<file path="config.mk">
export PLATFORM = asap7
export DESIGN_NAME = rfm_issuer_bank
export DESIGN_NICKNAME = d
export VERILOG_FILES = /design/src/rtl/rfm_pkg.sv /design/src/rtl/rfm_gap_timer.sv /design/src/rtl/rfm_issuer_bank.sv
export SDC_FILE = /design/constraint.sdc
export NUM_CORES = 1
export LEC_CHECK = 0
export BUFFER_PORTS_ARGS = -buffer_cell BUFx4_ASAP7_75t_R
export CAP_MARGIN = 40
export CORE_UTILIZATION = 50
export CORNER = WC
export DETAILED_ROUTE_END_ITERATION = 8
export PLACE_DENSITY_LB_ADDON = 0.12
export SETUP_SLACK_MARGIN = 50.0
export SYNTH_ARGS = -nofsm -noshare
export SYNTH_HDL_FRONTEND = slang
export SYNTH_SLANG_ARGS = --single-unit
export TNS_END_PERCENT = 1
</file>
<file path="constraint.sdc">
# times in ps, capacitances in fF
create_clock -name clk -period 515 [get_ports clk]
set_clock_uncertainty 15 [all_clocks]
set_input_delay 77.25 -clock clk [delete_from_list [all_inputs] [get_ports clk]]
set_output_delay 77.25 -clock clk [all_outputs]
set_load 0.5 [all_outputs]
</file>
<file path="src/rtl/rfm_pkg.sv">
// Shared definitions for the per-bank RFM issuer: FSM state encoding,
// default timing/threshold constants and a helper that sizes the gap timer.
package rfm_pkg;

   // Issuer FSM states (2-bit encoding)
   typedef enum logic [1:0] {
      RFM_ST_IDLE = 2'd0,
      RFM_ST_ACT  = 2'd1,
      RFM_ST_WAIT = 2'd2
   } rfm_state_e;

   // Default configuration values
   localparam int RFM_DEF_ADDR_SIZE     = 18;
   localparam int RFM_DEF_RAA_BITS      = 8;
   localparam int RFM_DEF_RAAIMT        = 8;
   localparam int RFM_DEF_RAAMMT        = 24;
   localparam int RFM_DEF_T_ACT         = 5;
   localparam int RFM_DEF_T_RFM         = 8;
   localparam int RFM_DEF_T_NRR_TIMEOUT = 64;

   // Width of a down-counter able to hold the longest interval plus one bit
   function automatic int rfm_timer_width(input int a, input int b, input int c);
      int m;
      m = a;
      if (b > m) begin
         m = b;
      end
      if (c > m) begin
         m = c;
      end
      return $clog2(m) + 1;
   endfunction

endpackage

</file>
<file path="src/rtl/rfm_gap_timer.sv">
// Loadable down-counter with a zero flag. The issuer loads it when it leaves
// IDLE and watches zero_o to know when the ACT gap or WAIT interval is over.
// A load takes priority; otherwise the count decrements until it reaches zero
// and then holds there.
module rfm_gap_timer #(
   parameter int W = 7
) (
   input  logic         clk,
   input  logic         rstn,
   input  logic         load_i,
   input  logic [W-1:0] load_val_i,
   output logic         zero_o
);

   logic [W-1:0] cnt_q;
   logic [W-1:0] cnt_d;

   // Next count: load, decrement, or hold at zero
   always_comb begin
      cnt_d = cnt_q;
      if (load_i) begin
         cnt_d = load_val_i;
      end else if (cnt_q != '0) begin
         cnt_d = cnt_q - {{(W-1){1'b0}}, 1'b1};
      end else begin
         cnt_d = cnt_q;
      end
   end

   // Count register
   always_ff @(posedge clk or negedge rstn) begin
      if (!rstn) begin
         cnt_q <= '0;
      end else begin
         cnt_q <= cnt_d;
      end
   end

   assign zero_o = (cnt_q == '0);

endmodule

</file>
<file path="src/rtl/rfm_issuer_bank.sv">
// Controller-side per-bank RFM issuer. Forwards scheduler ACTs with a minimum
// spacing of T_ACT, keeps the rolling accumulated ACT count (RAA), issues RFM
// opportunistically at RAAIMT and mandatorily at RAAMMT, and records the
// NRR address returned by the DRAM-side tracker.
//
// Optional feature macro: RFM_ISSUER_NRR_WAIT_EN
//   defined   - WAIT ends on nrr_cmd or after T_NRR_TIMEOUT (nrr_timeout pulse)
//   undefined - WAIT is a fixed T_RFM interval, nrr_timeout tied low
//
// Timing parameters must satisfy T_ACT >= 2, T_RFM >= 2, T_NRR_TIMEOUT >= 1,
// and RAAIMT <= RAAMMT < 2**RAA_BITS.
module rfm_issuer_bank
   import rfm_pkg::*;
#(
   parameter int ADDR_SIZE     = RFM_DEF_ADDR_SIZE,
   parameter int RAA_BITS      = RFM_DEF_RAA_BITS,
   parameter int RAAIMT        = RFM_DEF_RAAIMT,
   parameter int RAAMMT        = RFM_DEF_RAAMMT,
   parameter int T_ACT         = RFM_DEF_T_ACT,
   parameter int T_RFM         = RFM_DEF_T_RFM,
   parameter int T_NRR_TIMEOUT = RFM_DEF_T_NRR_TIMEOUT
) (
   input  logic                 clk,
   input  logic                 rstn,
   input  logic                 req_valid,
   input  logic [ADDR_SIZE-1:0] req_addr,
   output logic                 req_ready,
   output logic                 act_cmd,
   output logic [ADDR_SIZE-1:0] act_addr,
   output logic                 rfm_cmd,
   input  logic                 ref_cmd,
   input  logic                 nrr_cmd,
   input  logic [ADDR_SIZE-1:0] nrr_addr,
   output logic [ADDR_SIZE-1:0] last_nrr_addr,
   output logic [RAA_BITS-1:0]  raa_cnt,
   output logic                 busy,
   output logic                 nrr_timeout
);

   localparam int TW = rfm_timer_width(T_ACT, T_RFM, T_NRR_TIMEOUT);
   localparam int SW = RAA_BITS + 2;

   // The timer is loaded in the decision cycle and first seen one cycle
   // later, so an interval of T cycles back to IDLE needs a load of T-2.
   localparam logic [TW-1:0] LD_ACT = TW'(T_ACT - 2);
`ifdef RFM_ISSUER_NRR_WAIT_EN
   // Reaching zero marks the last WAIT cycle in which nrr_cmd can still
   // prevent the timeout pulse.
   localparam logic [TW-1:0] LD_WAIT = TW'(T_NRR_TIMEOUT - 1);
`else
   localparam logic [TW-1:0] LD_WAIT = TW'(T_RFM - 2);
`endif

   localparam logic [RAA_BITS-1:0] IMT_V = RAA_BITS'(RAAIMT);
   localparam logic [RAA_BITS-1:0] MMT_V = RAA_BITS'(RAAMMT);
   localparam logic signed [SW-1:0] IMT_S = SW'(RAAIMT);
   localparam logic signed [SW-1:0] ONE_S = SW'(1);
   localparam logic signed [SW-1:0] MAX_S = SW'((2 ** RAA_BITS) - 1);

   rfm_state_e state_q;
   rfm_state_e state_d;

   logic [RAA_BITS-1:0]  raa_q;
   logic [RAA_BITS-1:0]  raa_d;
   logic                 act_cmd_q;
   logic [ADDR_SIZE-1:0] act_addr_q;
   logic                 rfm_cmd_q;
   logic [ADDR_SIZE-1:0] last_nrr_q;

   logic                 req_ready_s;
   logic                 act_fire_s;
   logic                 rfm_fire_s;
   logic                 tmr_load_s;
   logic [TW-1:0]        tmr_val_s;
   logic                 tmr_zero_s;
   logic signed [SW-1:0] raa_sum_s;

`ifdef RFM_ISSUER_NRR_WAIT_EN
   logic nrr_timeout_q;
   logic nrr_timeout_d;
`endif

   assign req_ready_s = (state_q == RFM_ST_IDLE) && (raa_q < MMT_V);

   rfm_gap_timer #(
      .W (TW)
   ) u_gap_timer (
      .clk        (clk),
      .rstn       (rstn),
      .load_i     (tmr_load_s),
      .load_val_i (tmr_val_s),
      .zero_o     (tmr_zero_s)
   );

   // Next-state logic: IDLE arbitration between mandatory RFM, ACT and
   // opportunistic RFM; ACT and WAIT run until the gap timer expires
   always_comb begin
      state_d    = state_q;
      act_fire_s = 1'b0;
      rfm_fire_s = 1'b0;
      tmr_load_s = 1'b0;
      tmr_val_s  = '0;
`ifdef RFM_ISSUER_NRR_WAIT_EN
      nrr_timeout_d = 1'b0;
`endif
      case (state_q)
         RFM_ST_IDLE: begin
            if (raa_q >= MMT_V) begin
               rfm_fire_s = 1'b1;
            end else if (req_valid && req_ready_s) begin
               act_fire_s = 1'b1;
            end else if ((raa_q >= IMT_V) && !req_valid) begin
               rfm_fire_s = 1'b1;
            end else begin
               state_d = RFM_ST_IDLE;
            end
            if (act_fire_s) begin
               state_d    = RFM_ST_ACT;
               tmr_load_s = 1'b1;
               tmr_val_s  = LD_ACT;
            end else if (rfm_fire_s) begin
               state_d    = RFM_ST_WAIT;
               tmr_load_s = 1'b1;
               tmr_val_s  = LD_WAIT;
            end else begin
               tmr_load_s = 1'b0;
            end
         end
         RFM_ST_ACT: begin
            if (tmr_zero_s) begin
               state_d = RFM_ST_IDLE;
            end else begin
               state_d = RFM_ST_ACT;
            end
         end
         RFM_ST_WAIT: begin
`ifdef RFM_ISSUER_NRR_WAIT_EN
            // Timeout pulse cycle is the final WAIT cycle
            if (nrr_timeout_q) begin
               state_d = RFM_ST_IDLE;
            end else if (nrr_cmd) begin
               state_d = RFM_ST_IDLE;
            end else if (tmr_zero_s) begin
               nrr_timeout_d = 1'b1;
            end else begin
               state_d = RFM_ST_WAIT;
            end
`else
            if (tmr_zero_s) begin
               state_d = RFM_ST_IDLE;
            end else begin
               state_d = RFM_ST_WAIT;
            end
`endif
         end
         default: begin
            state_d = RFM_ST_IDLE;
         end
      endcase
   end

   // RAA update: all contributions in one signed sum, saturated to range
   always_comb begin
      raa_sum_s = $signed({2'b00, raa_q});
      if (act_fire_s) begin
         raa_sum_s = raa_sum_s + ONE_S;
      end else begin
         raa_sum_s = raa_sum_s;
      end
      if (rfm_fire_s) begin
         raa_sum_s = raa_sum_s - IMT_S;
      end else begin
         raa_sum_s = raa_sum_s;
      end
      if (ref_cmd) begin
         raa_sum_s = raa_sum_s - IMT_S;
      end else begin
         raa_sum_s = raa_sum_s;
      end
      if (raa_sum_s[SW-1]) begin
         raa_d = '0;
      end else if (raa_sum_s > MAX_S) begin
         raa_d = '1;
      end else begin
         raa_d = raa_sum_s[RAA_BITS-1:0];
      end
   end

   // State, RAA and registered command outputs
   always_ff @(posedge clk or negedge rstn) begin
      if (!rstn) begin
         state_q    <= RFM_ST_IDLE;
         raa_q      <= '0;
         act_cmd_q  <= 1'b0;
         act_addr_q <= '0;
         rfm_cmd_q  <= 1'b0;
         last_nrr_q <= '0;
      end else begin
         state_q    <= state_d;
         raa_q      <= raa_d;
         act_cmd_q  <= act_fire_s;
         act_addr_q <= act_fire_s ? req_addr : '0;
         rfm_cmd_q  <= rfm_fire_s;
         if (nrr_cmd) begin
            last_nrr_q <= nrr_addr;
         end
      end
   end

`ifdef RFM_ISSUER_NRR_WAIT_EN
   // Registered one-cycle NRR timeout pulse
   always_ff @(posedge clk or negedge rstn) begin
      if (!rstn) begin
         nrr_timeout_q <= 1'b0;
      end else begin
         nrr_timeout_q <= nrr_timeout_d;
      end
   end

   assign nrr_timeout = nrr_timeout_q;
`else
   assign nrr_timeout = 1'b0;
`endif

   assign req_ready     = req_ready_s;
   assign act_cmd       = act_cmd_q;
   assign act_addr      = act_addr_q;
   assign rfm_cmd       = rfm_cmd_q;
   assign last_nrr_addr = last_nrr_q;
   assign raa_cnt       = raa_q;
   assign busy          = (state_q != RFM_ST_IDLE);

endmodule

</file>
==> results of run 1 <==
## registers in the layout, indices dropped and copies added, names as in the netlist
| register | cells |
|---|---|
| act_addr | 18 |
| last_nrr_addr | 18 |
| raa_cnt | 8 |
| u_gap_timer.cnt_q | 7 |
| state_q | 2 |
| act_cmd | 1 |
| rfm_cmd | 1 |
## kinds of logic after synthesis
family,synth area share
DFF,0.5496
adders and majority gates,0.005380
and+or+nand+nor,0.1806
other,0.002306
xor gates and xnor gates,0.03805
AOI/OAI and AO/OA,0.1303
buffers and inverters,0.09377
## per-stage QoR
step                       power, W  setup WS [ps]    util
after floorplan           0.0002254          57.14       -
after global placement    0.0002592          47.71  0.6933
after detailed placement  0.0002615          43.08  0.6933
after CTS                 0.0003242          52.46  0.7470
after global routing      0.0003356          40.32  0.7522
final                     0.0003233          51.96  0.7522
## synthesized netlist by cell type, drive strengths merged (3+ instances only)
library cell,count,area (um2)
DFFASRHQN,55,20.85
INV,55,2.464
AND3,25,2.318
AO21,21,1.852
NOR2,20,1.750
BUF,13,1.094
OA21,11,1.123
XNOR2,8,1.283
AND2,6,0.5832
NAND2,5,0.4374
OR3,4,0.3499
OR4,4,0.4082
AND4,3,0.3062
OR2,3,0.2624
## final cells by class
type                       instances  area share
inverter                          55     0.04530
clock inverter                     1    0.001340
clock buffer                       7     0.01367
multi-input combinational        126      0.2474
tie                               56     0.04503
tap                               62     0.03324
sequential                        55      0.3833
timing repair buffer             136      0.2308
## worst max-delay path, cell delays in order, from the launching register on
cell,delay [ps]
DFFASRHQNx1,122
OR4x1,79
OR4x1,64
XNOR2x2,48
FAx1,28
XOR2x2,58
OA21x2,31
## power by group
group	total [W]	leakage, nW	switching (W)	internal [W]
clock network	0.0000492	13.3	0.0000291	0.0000201
logic	0.000161	443	0.0000665	0.0000942
registers	0.000113	118	0.0000138	0.0000990
total	0.000323	574	0.000109	0.000213
## repair_timing
item / 4_1_cts / 5_1_grt
hold buffers: 31 / 5
endpoints found under the hold margin: 31 / 12
setup buffers: 10 / 0
resized for setup: 0 / 1
endpoints found under the setup margin: 1 / 2
## path summary, 6_finish.rpt
| path | start | to | slack [ps] |
|---|---|---|---|
| max in group asynchronous | rstn | raa_cnt[6] | 391 |
| min in group clk | nrr_addr[11] | last_nrr_addr[11] | 19 |
| max | raa_cnt[0] | raa_cnt[4] | 52 |
| max reg2reg | raa_cnt[0] | raa_cnt[4] | 52 |
| min | rstn | raa_cnt[2] | 18 |
| min reg2reg | last_nrr_addr[0] | last_nrr_addr[0] | 88 |
## metal layers
layer | part of all wire | track usage | up-vias
M1 | - | - | 1095
M2 | 0.34 | 0.1806 | 1481
M3 | 0.50 | 0.1692 | 174
M4 | 0.098 | 0.02452 | 53
M5 | 0.063 | 0.03413 | 0
M6 | 0 | 0 | 0
M7 | 0 | 0 | -
==> impl_metrics.toml, run 1 <==
[placed_design]
dpl-instance-area_um2 = 50.14
dpl.hpwl_um = 554.8
globalplace.congestion = 0.5220
dpl.cell_count = 444
portBuffers = 88

[critical_path]
required_ps = 569
rr_worst_depth = 6
crit_fanout = 4
crit_arrival_ps = 517
cp-start-kind = "flip-flop"
criticalPathCategory = "flip-flop to flip-flop"
crit_path_end_kind = "flip-flop"

[yosys]
synth_warnings = 1
ys_seq_area_frac = 0.5496
synth_area_um2 = 37.94
ys.flop_type = "DFFASRHQNx1"
ys_ff_latch = 55
syn_area_per_cell_um2 = 0.1511
syn_inst = 251
synth.distinct_cells = 34
async_reset_ff_frac = 1.000

[global_routing]
grt_pass1_vias = 2695
grt_pass1_wl_um = 1232
grt_use_total = 0.08332
grt_max_degree = 56
overflow = 0

[final_layout]
layout_common_cells = "BUFx4 (88), DFFASRHQNx1 (55), TIEHIx1 (55), INVx1 (52), BUFx2 (48)"
instances_no_fill = 498
final_cell_area_um2 = 54.40
seqCellArea_um2 = 20.85
diodes = 0
multiInputGateArea_um2 = 13.46
final_common_cell = "BUFx4"
areaGrowthSynthToFinish_pct = 43.39
drive_gt1_frac = 0.4266
nNetsFinal = 477
n_fill_cell = 356

[detailed_routing]
avgRoutedWirePerCell_um = 1.520
wl_m2_um = 257
dr.pass1.iters = 3
viasPerCell = 5.629
drtIter0Drc = 100
dr_wl_m3_um = 376
route.detailed.drc = 0
ant_nets = 0
drt-total-wl_um = 757
num_vias = 2803
wl_m4_um = 74

[clock_network]
clkSinkCount = 55
tritoncts = "built"
htreeDepth = 2
cts_made_buffers = 5
clk_latency_ps = 85
cts.clk_slew.worst_paths_ps = 71
clockBufferDepth = 2
cts_root_buffer = "BUFx2"

[power_and_ir_drop]
p_per_area_nw_per_um2 = 5943
peakVddDrop_uv = 2613
p_leak_nw = 574.3

[die]
core_um2 = 72.32
initial_utilization = 0.5246
dieArea_um2 = 114.7
die_w_um = 10.71
die_h_um = 10.71
io_pins = 90
rows = 31

[sta]
fin_crit_ps = 463.0
slew_viol_final = 0
tightest_slew_ps = 215.2
hold_slack_ps = 18.12
fmax_mhz = 2160
setup_viol = 0
finalCritPeriodShare = 0.8991
hold_viol_final = 0
rsz0062_at_grt = "true"
tns_ps = 0
maxSlewHeadroom = 0.3276

[flow_run]
cap_violations = 0

[hold_path]
min_path_type = "primary input to asynchronous set/reset pin"

[status]
status = "complete, no violations"
Power figures use the tool's default switching activity.
==> run 2, diff against run 1 <==
--- a/config.mk
+++ b/config.mk
@@ -7,7 +7,7 @@
 export LEC_CHECK = 0
 export BUFFER_PORTS_ARGS = -buffer_cell BUFx4_ASAP7_75t_R
 export CAP_MARGIN = 40
-export CORE_UTILIZATION = 50
+export CORE_UTILIZATION = 40
 export CORNER = WC
 export DETAILED_ROUTE_END_ITERATION = 8
 export PLACE_DENSITY_LB_ADDON = 0.12
==> run 2 against run 1 <==
Net effect:
- the flow now finishes with violations (hold timing)
- sequential power is essentially flat
- sequential share of layout area shrank 0.051 points
- first-iteration DRC count shrank 23%
==> impl_metrics.toml, run 2 (synthesis gave the netlist of run 1 again) <==
[global_routing]
grt_use_m2 = 0.1429
m3_usage = 0.1370
grt_pass1_vias = 2690
grt_use_total = 0.06774
grt_pass1_wl_um = 1212
grt_busiest_layer = "M2"
overflow = 0
grt_max_degree = 56
use_m4 = 0.02105

[hold_path]
min_path_type = "primary input to asynchronous set/reset pin"

[detailed_routing]
num_vias = 2693
drt-total-wl_um = 733
viasPerCell = 5.343
route.detailed.drc = 0
ant_nets = 0
dr.pass1.iters = 3
drtIter0Drc = 77
avgRoutedWirePerCell_um = 1.454

[critical_path]
required_ps = 585
crit_start = "raa_cnt[7]"
path_cells = "BUFx3 > NAND3x1 > AND5x1 > XNOR2x2 > OR2x2 > OA211x2"
slowest_delay_ps = 116
reg2reg_from = "raa_cnt[7]"
criticalPathCategory = "flip-flop to flip-flop"
critPathTopFamily = "simple AND/OR/NAND/NOR gates"
crit_fanout = 6
crit_slowest_cell = "DFFASRHQNx1"
rr_endpoint = "raa_cnt[1]"
cp-start-kind = "flip-flop"
crit_arrival_ps = 530
crit_path_end_kind = "flip-flop"
cp.depth = 6
rr_worst_depth = 6
r2r_slack_ps = 55
worst_setup_path_endpoint = "raa_cnt[1]"
path_buf_inv = 1

[placed_design]
portBuffers = 88
dpl.hpwl_um = 540
globalplace.congestion = 0.5227
post-place-ws_ps = 29.87

[final_layout]
nNetsFinal = 475
layout_common_cells = "BUFx4 (88), DFFASRHQNx1 (55), TIEHIx1 (55), INVx1 (52), BUFx2 (46)"
final_common_cell = "BUFx4"
diodes = 0
areaGrowthSynthToFinish_pct = 43.58
drive_gt1_frac = 0.4240

[clock_network]
cts_made_buffers = 5
clockBufferDepth = 2
cts.clk_slew.worst_paths_ps = 72
htreeDepth = 2
clk_latency_ps = 87
clkSinkCount = 55
cts_root_buffer = "BUFx2"
tritoncts = "built"

[sta]
hold_viol_final = 2
setup_viol = 0
tns_ps = 0
fin_ws_ps = 55.00
tightest_slew_ps = 206.6
maxSlewHeadroom = 0.3545
fmax_mhz = 2174
slew_viol_final = 0
fin_crit_ps = 460.0
rsz0062_at_grt = "true"
finalCritPeriodShare = 0.8932
hold_slack_ps = -2.140

[die]
rows = 35
die_w_um = 11.74
initial_utilization = 0.4153
io_pins = 90
die_h_um = 11.74
core_um2 = 91.34
dieArea_um2 = 137.8

[power_and_ir_drop]
peakVddDrop_uv = 2253
power_w = 0.0003212
p_per_area_nw_per_um2 = 5897
p_leak_nw = 572.2

[status]
violations = "hold timing"
status = "finished with violations"

[flow_run]
cap_violations = 0
==> run 2: cell types whose count changed in the layout (fill, tap and decap cells not counted) <==
cell and change:
BUFx2 -2, BUFx10 -1, BUFx8 +1, INVx3 -1, INVx4 +1
==> run 2: final cells by class <==
type / instances / area [um2]
multi-input cells: 126 / 13.46
repair buffers: 134 / 12.41
flip-flops and latches: 55 / 20.85
well taps: 70 / 2.041
clock buffers: 7 / 0.7144
clock inverters: 1 / 0.08748
tie cells: 56 / 2.449
inverters: 55 / 2.464
fillers: 533 / 36.87
==> run 2: metal layers <==
layer | part of all wire | wire, um | up-vias
M6 | 0 | 0 | 0
M2 | 0.35 | 258 | 1412
M3 | 0.47 | 347 | 128
M4 | 0.093 | 68 | 62
M5 | 0.080 | 59 | 0
M1 | - | - | 1091
M7 | 0 | 0 | -
==> run 2: where the power goes <==
group | total [W] | internal (W) | switching [W]
clock | 0.0000491 | 0.0000190 | 0.0000301
combinational | 0.000160 | 0.0000936 | 0.0000660
sequential | 0.000112 | 0.0000990 | 0.0000129
total | 0.000321 | 0.000212 | 0.000109
==> run 2: how the worst min path moves through the flow <==
stage | end | slack (ps) | cells after the start
after floorplan | act_addr[0] | 34 | 0
after global placement | last_nrr_addr[0] | 91 | 2
after detailed placement | last_nrr_addr[11] | 91 | 2
after CTS | u_gap_timer.cnt_q[1] | 3 | 1
after global routing | act_addr[13] | 2 | 2
final | raa_cnt[1] | -2 | 1
==> run 2: timing repair <==
action                                  in CTS  in global routing
pin swaps                                    0                  1
endpoints found under the setup margin       2                  3
setup buffers                                7                  3
hold buffers                                34                  0
gates resized for setup                      0                  1
hold endpoints to repair                    34                  0
==> run 2: through the flow <==
step                        util  std cells  cell area, um2
after global placement    0.5515        452           50.37
after global routing      0.5963        504           54.47
after detailed placement  0.5515        452           50.37
final                     0.5963        504           54.47
after CTS                 0.5938        501           54.24
after floorplan                -        305           40.30
==> run 3, diff against run 2 <==
==> constraint.sdc (replaced) <==
# times in ps, capacitances in fF
create_clock -name clk -period 515 [get_ports clk]
set_clock_uncertainty 15 [all_clocks]
set_input_delay 77.25 -clock clk [delete_from_list [all_inputs] [get_ports clk]]
set_output_delay 77.25 -clock clk [all_outputs]
set_load 10 [all_outputs]
==> run 3 against run 2 <==
Net effect:
- the flow still finishes with violations (hold timing)
- wire length rose by 0.68%
- die area unchanged
- first-iteration DRC count rose by 21%
- clock-buffer cell count decreased by 1
==> impl_metrics.toml, run 3 (synthesis gave the netlist of run 1 again) <==
[detailed_routing]
wl_m4_um = 66
drtIter0Drc = 93
dr_wl_m3_um = 363
viasPerCell = 5.571
ant_nets = 0
dr.pass1.iters = 2
route.detailed.drc = 0
drt-total-wl_um = 738
num_vias = 2819
wl_m2_um = 252
avgRoutedWirePerCell_um = 1.458

[sta]
finalCritPeriodShare = 0.9027
hold_viol_final = 2
maxSlewHeadroom = 0.3674
rsz0062_at_grt = "true"
fin_crit_ps = 464.9
tns_ps = 0
hold_slack_ps = -3.213
tightest_slew_ps = 202.4
setup_viol = 0
slew_viol_final = 0
fmax_mhz = 2151

[power_and_ir_drop]
p_per_area_nw_per_um2 = 6766
p_sw_frac = 0.4360
p_sw_w = 0.0001611
internal-power_w = 0.0002078
peakVddDrop_uv = 2227
share_comb_of_total_power = 0.571
p_leak_nw = 580.9
pwr-share-seq = 0.304
power.clock.fraction = 0.125

[die]
die_w_um = 11.74
dieArea_um2 = 137.8
initial_utilization = 0.4153
io_pins = 90
rows = 35
die_h_um = 11.74
core_um2 = 91.34

[final_layout]
n_fill_cell = 506
areaGrowthSynthToFinish_pct = 43.97
drive_gt1_frac = 0.4289
layout_common_cells = "BUFx4 (86), DFFASRHQNx1 (55), TIEHIx1 (55), INVx1 (51), BUFx2 (48)"
diodes = 0
final_common_cell = "BUFx4"
nNetsFinal = 477
final_cell_area_um2 = 54.62

[critical_path]
crit_slowest_cell = "DFFASRHQNx1"
crit_path_end_kind = "flip-flop"
critPathTopFamily = "simple AND/OR/NAND/NOR gates"
crit_arrival_ps = 537
cp-start-kind = "flip-flop"
slowest_delay_ps = 116
path_cells = "BUFx3 > NAND3x1 > AND5x1 > XNOR2x2 > OR2x2 > OA211x2"
path_buf_inv = 1
criticalPathCategory = "flip-flop to flip-flop"
required_ps = 587
crit_fanout = 6

[flow_run]
cap_violations = 0

[clock_network]
clockBufferDepth = 2
clk_latency_ps = 89
clkSinkCount = 55
cts_root_buffer = "BUFx2"
cts_made_buffers = 5
tritoncts = "built"
cts.clk_slew.worst_paths_ps = 75
htreeDepth = 2

[placed_design]
dpl-instance-area_um2 = 50.46
globalplace.congestion = 0.5360
portBuffers = 88
dpl.hpwl_um = 548.9

[status]
violations = "hold timing"
status = "finished with violations"

[global_routing]
overflow = 0
grt_max_degree = 56
grt_pass1_vias = 2833
grt_pass1_wl_um = 1250
grt_use_total = 0.06889

[hold_path]
min_path_type = "primary input to asynchronous set/reset pin"
-- run 3: cell types whose count changed in the layout (fill, tap and decap cells not counted), sizes merged --
| cell | change |
|---|---|
| INV | +1 |
| BUF | +1 |
-- run 3: worst reg2reg max path, stage delays in order, from the launching register on --
cell and delay (ps):
DFFASRHQNx1 116, BUFx3 45, NAND3x1 36, AND5x1 80
XNOR2x2 67, OR2x2 50, OA211x2 55
-- run 3: power groups by stage --
stage	clock (W)	sequential, W	combinational (W)
after floorplan	0	0.000118	0.000159
after detailed placement	0	0.000121	0.000193
after global routing	0.0000507	0.000114	0.000219
final	0.0000463	0.000112	0.000211
after global placement	0	0.000120	0.000192
after CTS	0.0000477	0.000113	0.000209
-- run 3: repair_timing --
item                       in CTS  in global routing
resized for setup               4                  4
setup buffers                   5                  2
hold buffers                   38                  0
cloned                          0                  0
hold endpoints to repair       34                  0
setup endpoints to repair       3                  4
-- run 3: worst paths after layout --
check,startpoint,to,slack [ps],cells past startpoint
worst max-delay path,raa_cnt[5],raa_cnt[1],50,6
worst min-delay path,rstn,raa_cnt[1],-3,1
worst max register to register,raa_cnt[5],raa_cnt[1],50,6
worst min register to register,last_nrr_addr[0],last_nrr_addr[0],88,2
max in group asynchronous,rstn,act_addr[7],426,1
min in group clk,req_valid,state_q[0],10,2
-- run 3: per-stage QoR --
| stage | cells | setup slack (ps) | utilization | total power (W) | hold WS (ps) |
|---|---|---|---|---|---|
| floorplan | 305 | 56.34 | - | 0.0002761 | 34.00 |
| finish | 506 | 50.12 | 0.5979 | 0.0003695 | -3.213 |
| detailed placement | 453 | 34.25 | 0.5524 | 0.0003139 | 91.46 |
| global placement | 453 | 38.94 | 0.5524 | 0.0003126 | 90.28 |
| global route | 506 | 43.80 | 0.5979 | 0.0003833 | 1.778 |
| CTS | 504 | 48.76 | 0.5957 | 0.0003695 | 1.735 |
-- run 3: layer usage --
metal	global-route usage	share of wire
M2	0.1441	0.34
M3	0.1438	0.49
M4	0.01958	0.089
M5	0.02995	0.073
M6	0	0
M7	0	0
-- run 3: cell type report --
| class | count | area [um2] | area share |
|---|---|---|---|
| Clock buffer | 6 | 0.5395 | 0.009877 |
| Clock inverter | 2 | 0.1895 | 0.003470 |
| Inverter | 55 | 2.479 | 0.04538 |
| Multi-Input combinational cell | 126 | 13.46 | 0.2464 |
| Sequential cell | 55 | 20.85 | 0.3817 |
| Tap cell | 70 | 2.041 | 0.03737 |
| Tie cell | 56 | 2.449 | 0.04485 |
| Timing Repair Buffer | 136 | 12.61 | 0.2309 |
